File: src/rtl/mem_access_ctrl.sv
// rtl/mem_access_ctrl.sv - memory-access sequencer between control unit and 512x32 RAM
//
// Sequences one RAM read or write per request. Address and write data are
// held on ram_addr/ram_data for the whole transfer. The RAM read/write
// strobes are driven from here only. Read data is captured into rdata, and
// done is pulsed for one cycle at the end of each transfer.
//
// Ports
//   clock      in   system clock (posedge logic; the RAM samples on negedge)
//   reset      in   asynchronous active-high reset
//   req        in   access request, sampled in IDLE only
//   wr_en      in   1 = write, 0 = read, sampled with req
//   addr       in   32-bit word address, sampled with req
//   wdata      in   32-bit write data, sampled with req
//   busy       out  high from the accept edge until the return to IDLE
//   done       out  one-cycle completion pulse
//   rdata      out  last read result, held until the next read completes
//   addr_err   out  out-of-range flag for the current/last transfer
//   ram_read   out  RAM read strobe
//   ram_write  out  RAM write strobe
//   ram_addr   out  RAM address
//   ram_data   out  RAM write data
//   ram_out    in   RAM read data

module mem_access_ctrl #(
    parameter int DEPTH       = 512,
    parameter int WAIT_CYCLES = 2
) (
    input  logic        clock,
    input  logic        reset,
    input  logic        req,
    input  logic        wr_en,
    input  logic [31:0] addr,
    input  logic [31:0] wdata,
    output logic        busy,
    output logic        done,
    output logic [31:0] rdata,
    output logic        addr_err,
    output logic        ram_read,
    output logic        ram_write,
    output logic [31:0] ram_addr,
    output logic [31:0] ram_data,
    input  logic [31:0] ram_out
);

    localparam int CW = (WAIT_CYCLES > 1) ? $clog2(WAIT_CYCLES) : 1;

    typedef enum logic [1:0] {
        IDLE    = 2'd0,
        ACCESS  = 2'd1,
        CAPTURE = 2'd2,
        DONE    = 2'd3
    } state_t;

    state_t        state_q, state_d;
    logic [CW-1:0] cnt_q, cnt_d;
    logic          busy_q, busy_d;
    logic          done_q, done_d;
    logic [31:0]   rdata_q, rdata_d;
    logic          addr_err_q, addr_err_d;
    logic          ram_read_q, ram_read_d;
    logic          ram_write_q, ram_write_d;
    logic [31:0]   ram_addr_q, ram_addr_d;
    logic [31:0]   ram_data_q, ram_data_d;
    // Remembers that a real read was issued, so CAPTURE knows whether to
    // load rdata after the strobe has already dropped.
    logic          rd_pend_q, rd_pend_d;

    logic          in_range;

    // Full 32-bit compare: high address bits never alias into the RAM.
    assign in_range = (addr < 32'(DEPTH));

    always_comb begin
        state_d     = state_q;
        cnt_d       = cnt_q;
        busy_d      = busy_q;
        done_d      = 1'b0;
        rdata_d     = rdata_q;
        addr_err_d  = addr_err_q;
        ram_read_d  = ram_read_q;
        ram_write_d = ram_write_q;
        ram_addr_d  = ram_addr_q;
        ram_data_d  = ram_data_q;
        rd_pend_d   = rd_pend_q;

        case (state_q)
            IDLE: begin
                if (req) begin
                    ram_addr_d = addr;
                    ram_data_d = wdata;
                    busy_d     = 1'b1;
                    addr_err_d = 1'b0;
                    if (in_range) begin
                        ram_read_d  = ~wr_en;
                        ram_write_d = wr_en;
                        rd_pend_d   = ~wr_en;
                        cnt_d       = CW'(WAIT_CYCLES - 1);
                        state_d     = ACCESS;
                    end else begin
                        // No strobe. Passing through CAPTURE with nothing
                        // pending leaves rdata alone, and done lands one
                        // edge after the accept.
                        addr_err_d = 1'b1;
                        rd_pend_d  = 1'b0;
                        state_d    = CAPTURE;
                    end
                end
            end

            ACCESS: begin
                if (cnt_q == '0) begin
                    ram_read_d  = 1'b0;
                    ram_write_d = 1'b0;
                    state_d     = CAPTURE;
                end else begin
                    cnt_d = cnt_q - 1'b1;
                end
            end

            CAPTURE: begin
                if (rd_pend_q) begin
                    rdata_d = ram_out;
                end
                rd_pend_d = 1'b0;
                done_d    = 1'b1;
                state_d   = DONE;
            end

            DONE: begin
                busy_d  = 1'b0;
                state_d = IDLE;
            end

            default: begin
                ram_read_d  = 1'b0;
                ram_write_d = 1'b0;
                busy_d      = 1'b0;
                state_d     = IDLE;
            end
        endcase
    end

    always_ff @(posedge clock or posedge reset) begin
        if (reset) begin
            state_q     <= IDLE;
            cnt_q       <= '0;
            busy_q      <= 1'b0;
            done_q      <= 1'b0;
            rdata_q     <= '0;
            addr_err_q  <= 1'b0;
            ram_read_q  <= 1'b0;
            ram_write_q <= 1'b0;
            ram_addr_q  <= '0;
            ram_data_q  <= '0;
            rd_pend_q   <= 1'b0;
        end else begin
            state_q     <= state_d;
            cnt_q       <= cnt_d;
            busy_q      <= busy_d;
            done_q      <= done_d;
            rdata_q     <= rdata_d;
            addr_err_q  <= addr_err_d;
            ram_read_q  <= ram_read_d;
            ram_write_q <= ram_write_d;
            ram_addr_q  <= ram_addr_d;
            ram_data_q  <= ram_data_d;
            rd_pend_q   <= rd_pend_d;
        end
    end

    assign busy      = busy_q;
    assign done      = done_q;
    assign rdata     = rdata_q;
    assign addr_err  = addr_err_q;
    assign ram_read  = ram_read_q;
    assign ram_write = ram_write_q;
    assign ram_addr  = ram_addr_q;
    assign ram_data  = ram_data_q;

endmodule

File: config.mk
export PLATFORM = asap7
export DESIGN_NAME = mem_access_ctrl
export DESIGN_NICKNAME = d
export VERILOG_FILES = /design/src/rtl/mem_access_ctrl.sv
export SDC_FILE = /design/constraint.sdc
export NUM_CORES = 1
export LEC_CHECK = 0
export CAP_MARGIN = 15
export CORE_ASPECT_RATIO = 0.7
export CORE_MARGIN = 1.2
export CORE_UTILIZATION = 55
export CORNER = TC
export CTS_CLUSTER_DIAMETER = 10
export CTS_CLUSTER_SIZE = 28
export DETAILED_ROUTE_END_ITERATION = 12
export DONT_BUFFER_PORTS = 1
export MAX_ROUTING_LAYER = M5
export PLACE_DENSITY = 0.74
export SLEW_MARGIN = 20
export SYNTH_ARGS = -nofsm -noshare
export SYNTH_HDL_FRONTEND = slang
export SYNTH_SLANG_ARGS = --single-unit
File: constraint.sdc
# times in ps, capacitances in fF
create_clock -name clock -period 690 [get_ports clock]
set_input_delay 69 -clock clock [delete_from_list [all_inputs] [get_ports clock]]
set_output_delay 69 -clock clock [all_outputs]
set_load 2 [all_outputs]
==> out/results.ini, run 1 <==
[setup_path]
cp_data_arrival_time_ps=508
critPathCaptureType=flop
worst_ep_required_time_ps=740
r2r.worst_path.cells=4
timing.critical_path.fanout_max=68
critical_path_start_type=flop
kind_of_critical_path=flop to flop

[power]
power_density_nw_per_um2=8390
worst_ir_drop_vdd_mv=1.91
total_leakage_power_nw=45.5

[finish]
area_taken_by_multi_input_logic_gates_sq_um=22.4
antenna_cells=0
postLayoutCoreUtil_pct=63.0
post_route_cells_drive_above_1_share_pct=26.2
layout_commonest_cell=INVx1_ASAP7_75t_R
final_cell_area_sq_um=77.7
area.growth.synth_to_final_pct=10.8
regArea_sq_um=39.8
mostFrequentLayoutCells=INVx1_ASAP7_75t_R (106), DFFASRHQNx1_ASAP7_75t_R (105), TIEHIx1_ASAP7_75t_R (105), OA21x2_ASAP7_75t_R (99), AO21x1_ASAP7_75t_R (68)
layout.filler_cells=615
nets=695

[route]
detailroute.via_count=4655
m4WireLength_um=253
detail_route.drc_violations=0
vias_per_cell=6.98
route.layer.m2.wl_um=487
drt_first_pass_iters=4
detail_route.iter0.violations=158
wl_um=1480
wl_per_cell_um=2.21
residual_antenna_violating_net_count_after_detailed_routing=0
route.m3.wl_um=584

[timing]
worst_clock_skew_ps=4.87
tightestPinTransition_ps=246
final_critical_path_setup_slack_ps=232
finalHoldViolCount=0
drv_slew=0
rsz0062_at_grt=false
finalCritPeriodShare_pct=66.3
final_hold_slack_ps=4.02
setup_total_negative_slack_ps=0
final-setup-viol-count=0
maxClockFrequency_ghz=2.19
final.min_clock_period_ps=458
slew_headroom_pct=23.2

[synth]
synth_xor_area_share_pct=0
fraction_of_the_mapped_netlist_area_in_adder_cells_pct=0
synth_area_sq_um=70.2
synth_cell_types=26
combinational_family_with_the_most_area_after_synthesis=compound AO/OA/AOI/OAI gates
postSynthAreaPerCell_sq_um=0.147
synth.top_cell.area_share_pct=56.7
post_synthesis_compound_gate_area_fraction_pct=24.1
yosys-top-cells-area=DFFASRHQNx1_ASAP7_75t_R (57%), OA21x2_ASAP7_75t_R (14%), AO21x1_ASAP7_75t_R (8.5%)
postSynthRegisterBits=105
synth_simple_gate_area_share_pct=7.79
synth_warnings=1
ys_seq_area_share_pct=56.7
netlist_instances=476
synth_area_leader_cell=DFFASRHQNx1_ASAP7_75t_R

[placement]
placement.setup.worst_slack_ps=249
port_buffers=0
dp_hpwl_um=1070
dpl_cell_area_sq_um=73.8
gp_routability_congestion=0.601

[global_routing]
vias_in_the_first_global_route=4110
globalRoute.totalOverflow=0
wire_length_of_the_first_global_routing_pass_um=2210
grt.total_usage_pct=12.0
largest_net_degree_at_the_start_of_global_routing=70

[floorplan]
floorplan.initialDensity_pct=56.9
die_h_um=11.9
num_rows=34
core_sq_um=123
design.portCount=201
dieArea_sq_um=188
die_w_um=15.9

[cts]
cts.sink_count=105
post_cts_resized=0
h-tree-depth=3
cts.reportedPaths.clkPinSlew_ps=30
worstSkewPairLatency_ps=66
max-clock-path-buffers=2
cts_tree=built
cts_root_buffer=BUFx4_ASAP7_75t_R
post-cts-setup-buffers=0
cts_buffers=9

[worst_hold_path]
hold_crit_depth=1
classification_of_the_worst_slack_hold_path=primary input to flop

[flow_run]
drv.max_cap_violation_count=0

[outcome]
outcome=completed

-- cell usage after synthesis, drive strengths merged --
master / number
AND4: 2
OR4: 5
AO22: 2
AND2: 3
AND3: 2
AOI21: 2
DFFASRHQN: 105
NOR2: 6
NAND2: 34
OR5: 1
AOI221: 1
TIEHI: 1
AO21: 68
AND5: 1
INV: 108
OAI21: 1
BUF: 29
OR3: 3
OR2: 3
OA21: 99
-- sequential cells by signal, summed over array words and instances, names as in the netlist --
| signal | flops |
|---|---|
| ram_read | 1 |
| addr_err | 1 |
| ram_data | 32 |
| state_q | 2 |
| rdata | 32 |
| cnt_q | 1 |
| rd_pend_q | 1 |
| ram_addr | 32 |
| busy | 1 |
| ram_write | 1 |
| done | 1 |
-- worst max-delay path, cell delays in order (launching register included) --
cell	delay [ps]
DFFASRHQNx1_ASAP7_75t_R	100
AND2x4_ASAP7_75t_R	73
NAND2x1_ASAP7_75t_R	123
BUFx3_ASAP7_75t_R	80
OA21x2_ASAP7_75t_R	38
-- layer usage --
layer	GRT usage, %	vias to the layer above	part of all wire [%]
M1	-	1627	-
M2	21.4	2459	33
M3	14.4	430	40
M4	5.42	139	17
M5	5.45	0	10
M6	-	0	0
M7	-	-	0
-- what timing repair did --
item                                    CTS  global route
endpoints found under the setup margin    0             0
hold buffers                              0            30
endpoints found under the hold margin     0            30
-- logic make-up after synthesis --
logic type,Yosys count
AO/OA/AOI/OAI,173
flip-flops,105
buffers and inverters,137
AND/OR/NAND/NOR,60
other,1
-- path summary, 6_finish.rpt --
kind	end	slack [ps]	startpoint
min in group asynchronous	rdata[21]$_DFFE_PP0P_	6	reset
max	ram_data[3]$_DFFE_PP0P_	232	state_q[0]$_DFFE_PP0P_
max reg2reg	ram_data[3]$_DFFE_PP0P_	232	state_q[0]$_DFFE_PP0P_
max in group asynchronous	ram_addr[2]$_DFFE_PP0P_	520	reset
min	ram_addr[16]$_DFFE_PP0P_	4	addr[16]
min reg2reg	rdata[15]$_DFFE_PP0P_	69	rdata[15]$_DFFE_PP0P_
-- metrics by stage --
stage          std cells  power, mW
2_1_floorplan        580      0.541
3_3_place_gp         622      0.550
3_5_place_dp         622      0.554
4_1_cts              637      0.652
5_1_grt              667      0.676
6_report             667      0.652
-- power breakdown --
group / total (mW) / switching [mW] / internal [mW]
combinational: 0.269 / 0.147 / 0.122
sequential: 0.282 / 0.0236 / 0.258
clock: 0.101 / 0.0575 / 0.0438
total: 0.652 / 0.228 / 0.424
-- cell type report --
type / instances / area share, %
Tap cell: 68 / 2.55
Timing Repair Buffer: 33 / 3.15
Tie cell: 105 / 5.91
Clock buffer: 12 / 1.97
Sequential cell: 105 / 51.2
Clock inverter: 3 / 0.319
Inverter: 108 / 6.13
Multi-Input combinational cell: 233 / 28.8
Power figures use the tool's default switching activity.
==> run 2: changes to the inputs <==
ABC_AREA = 1   (was unset)
PLACE_DENSITY = 0.77   (was 0.74)
clock period = 404 ps   (was 690 ps; I/O delays follow)
==> run 2 against run 1 <==
Routed wire length up 5.6%. Setup slack got worse by 170 ps. Power rose by 76%. Flip-flop and latch count stayed put. Final cell count increased by 28%. Core utilization increased by 11 points. Sequential share of layout area fell by 7.4 points. Die area grew 0.50%. Synthesized cell count is 1.5% higher. Clock power up 59%. Worst hold slack improved by 0.30 ps. Synthesized area increased by 0.60%.
==> out/results.ini, run 2 <==
[outcome]
outcome=completed

[timing]
maxClockFrequency_ghz=2.96
finalHoldViolCount=0
final_hold_slack_ps=4.32
final_critical_path_setup_slack_ps=66.6
setup_total_negative_slack_ps=0
tightestPinTransition_ps=169
final.min_clock_period_ps=337
worst_clock_skew_ps=4.22
final-setup-viol-count=0
finalCritPeriodShare_pct=83.5
slew_headroom_pct=47.2
rsz0062_at_grt=false
drv_slew=0

[cts]
cts.sink_count=105
cts_root_buffer=BUFx4_ASAP7_75t_R
cts.reportedPaths.clkPinSlew_ps=33
cts_tree=built
post_cts_resized=0
cts_buffers=9
max-clock-path-buffers=2
h-tree-depth=3
worstSkewPairLatency_ps=66

[finish]
nets=878
area.growth.synth_to_final_pct=28.6
antenna_cells=0
postLayoutCoreUtil_pct=73.6
post_route_cells_drive_above_1_share_pct=34.1
layout_commonest_cell=BUFx2_ASAP7_75t_R
area_taken_by_multi_input_logic_gates_sq_um=22.5
layout.filler_cells=549
regArea_sq_um=39.8
final_cell_area_sq_um=90.8
final_cells=851
mostFrequentLayoutCells=BUFx2_ASAP7_75t_R (199), NOR2x1_ASAP7_75t_R (116), INVx1_ASAP7_75t_R (107), DFFASRHQNx1_ASAP7_75t_R (105), TIEHIx1_ASAP7_75t_R (105)

[synth]
yosys-top-cells-area=DFFASRHQNx1_ASAP7_75t_R (56%), NOR2x1_ASAP7_75t_R (14%), AO21x1_ASAP7_75t_R (7.8%)
yosys-top-cells-count=NOR2x1_ASAP7_75t_R (116), INVx1_ASAP7_75t_R (108), DFFASRHQNx1_ASAP7_75t_R (105)
postSynthRegisterBits=105
netlist_instances=483
synth_area_leader_cell=DFFASRHQNx1_ASAP7_75t_R
synth-main-ff-cell=DFFASRHQNx1_ASAP7_75t_R
ys_seq_area_share_pct=56.4
postSynth.asyncResetShare_pct=100
synth_area_sq_um=70.6
synth_warnings=1
synth_cell_types=21
postSynthAreaPerCell_sq_um=0.146
synth_most_common_cell=NOR2x1_ASAP7_75t_R
synth.top_cell.area_share_pct=56.4

[route]
detailroute.via_count=5104
detail_route.iter0.violations=119
wl_um=1560
drt_first_pass_iters=2
residual_antenna_violating_net_count_after_detailed_routing=0
vias_per_cell=6.00
wl_per_cell_um=1.83
detail_route.drc_violations=0

[power]
worst_ir_drop_vdd_mv=3.61
total_power_mw=1.15
total_leakage_power_nw=61.2
power_density_nw_per_um2=12600

[setup_path]
worst_ep_required_time_ps=455
crit_buf_inv=2
kind_of_critical_path=flop to flop
crit_path_start=state_q[1]$_DFFE_PP0P_
timing.critical_path.fanout_max=81
worst_r2r_src=state_q[1]$_DFFE_PP0P_
critPathMaxStageDelay_ps=99
cp_cell_sequence=NAND2x2 -> NOR2x2 -> BUFx6f -> NOR2x1 -> AO21x1 -> BUFx2
worst_path_top_cell_family_by_delay=flip-flops
critical_path_cell_count=6
worst_path_slowest_cell=DFFASRHQNx1_ASAP7_75t_R
r2r.worst_path.cells=6
cp_data_arrival_time_ps=388
critPathCaptureType=flop
critical_path_start_type=flop

[floorplan]
num_rows=34
dieArea_sq_um=189
die_h_um=11.9
design.portCount=201
die_w_um=15.9
core_sq_um=123
floorplan.initialDensity_pct=57.2

[placement]
dp_hpwl_um=1040
port_buffers=0
placement.setup.worst_slack_ps=108
placed_cells_incl_taps=637
dpl_cell_area_sq_um=74.5
gp_routability_congestion=0.602

[global_routing]
vias_in_the_first_global_route=4623
grt_use_m2_pct=20.3
globalRoute.totalOverflow=0
grt.total_usage_pct=12.3
most_crowded_layer_gr=M2
largest_net_degree_at_the_start_of_global_routing=82
global_route.usage.m3_pct=17.4
grt.m4_usage_pct=4.25
wire_length_of_the_first_global_routing_pass_um=2290

[worst_hold_path]
classification_of_the_worst_slack_hold_path=primary input to flop
hold_crit_depth=3
hold_path_startpoint=addr[8]

[flow_run]
drv.max_cap_violation_count=0

-- run 2: cell types whose count changed in the layout (fill, tap and decap cells not counted), sizes merged, moves of 2 or more --
cell / before / now
NOR2: 6 / 117
INV: 111 / 115
BUF: 45 / 213
AND4: 2 / 0
OAI21: 1 / 3
OR4: 5 / 0
OR2: 3 / 0
AND2: 3 / 0
NAND3: 0 / 3
OA21: 99 / 2
NAND2: 34 / 13
OR3: 3 / 0
AO21: 68 / 101
AO22: 2 / 0
-- run 2: logic make-up after synthesis --
group	Yosys count	share of synthesized area (%)
flip-flops	105	56.4
AO/OA/AOI/OAI	110	14.7
buffers and inverters	133	11.6
other	1	0.0620
AND/OR/NAND/NOR	134	17.2
-- run 2: timing repair --
| action | in CTS | in global routing |
|---|---|---|
| hold buffers | 132 | 66 |
| endpoints found under the hold margin | 151 | 85 |
| setup buffers | 0 | 0 |
-- run 2: final timing paths --
path | endpoint | slack, ps
min | ram_addr[8]$_DFFE_PP0P_ | 4
min reg2reg | cnt_q$_DFFE_PP0P_ | 69
max in group asynchronous | ram_addr[23]$_DFFE_PP0P_ | 260
max | ram_addr[15]$_DFFE_PP0P_ | 67
min in group asynchronous | ram_data[5]$_DFFE_PP0P_ | 13
max reg2reg | ram_addr[15]$_DFFE_PP0P_ | 67
-- run 2: report_power, final --
group / leakage [nW] / total, mW / switching [mW] / internal (mW)
sequential: 16.9 / 0.483 / 0.0817 / 0.401
combinational: 42.4 / 0.503 / 0.256 / 0.247
clock: 1.93 / 0.161 / 0.108 / 0.0529
total: 61.2 / 1.15 / 0.445 / 0.701
-- run 2: layout make-up --
cell class              instances  area share, %
inverters                     110           5.39
repair buffers                203           16.7
flip-flops and latches        105           43.8
tie cells                     105           5.06
multi-input cells             244           24.8
clock inverters                 6          0.931
clock buffers                  10           1.09
well taps                      68           2.18
-- run 2: layer usage --
metal | routed length, um | part of all wire, %
M6 | 0 | 0
M5 | 140 | 9.0
M4 | 222 | 14
M2 | 497 | 32
M7 | 0 | 0
M3 | 699 | 45
-- run 2: worst register-to-register path: stages (launching register included) --
cell,delay [ps]
DFFASRHQNx1_ASAP7_75t_R,99
NAND2x2_ASAP7_75t_R,38
NOR2x2_ASAP7_75t_R,32
BUFx6f_ASAP7_75t_R,48
NOR2x1_ASAP7_75t_R,65
AO21x1_ASAP7_75t_R,22
BUFx2_ASAP7_75t_R,19
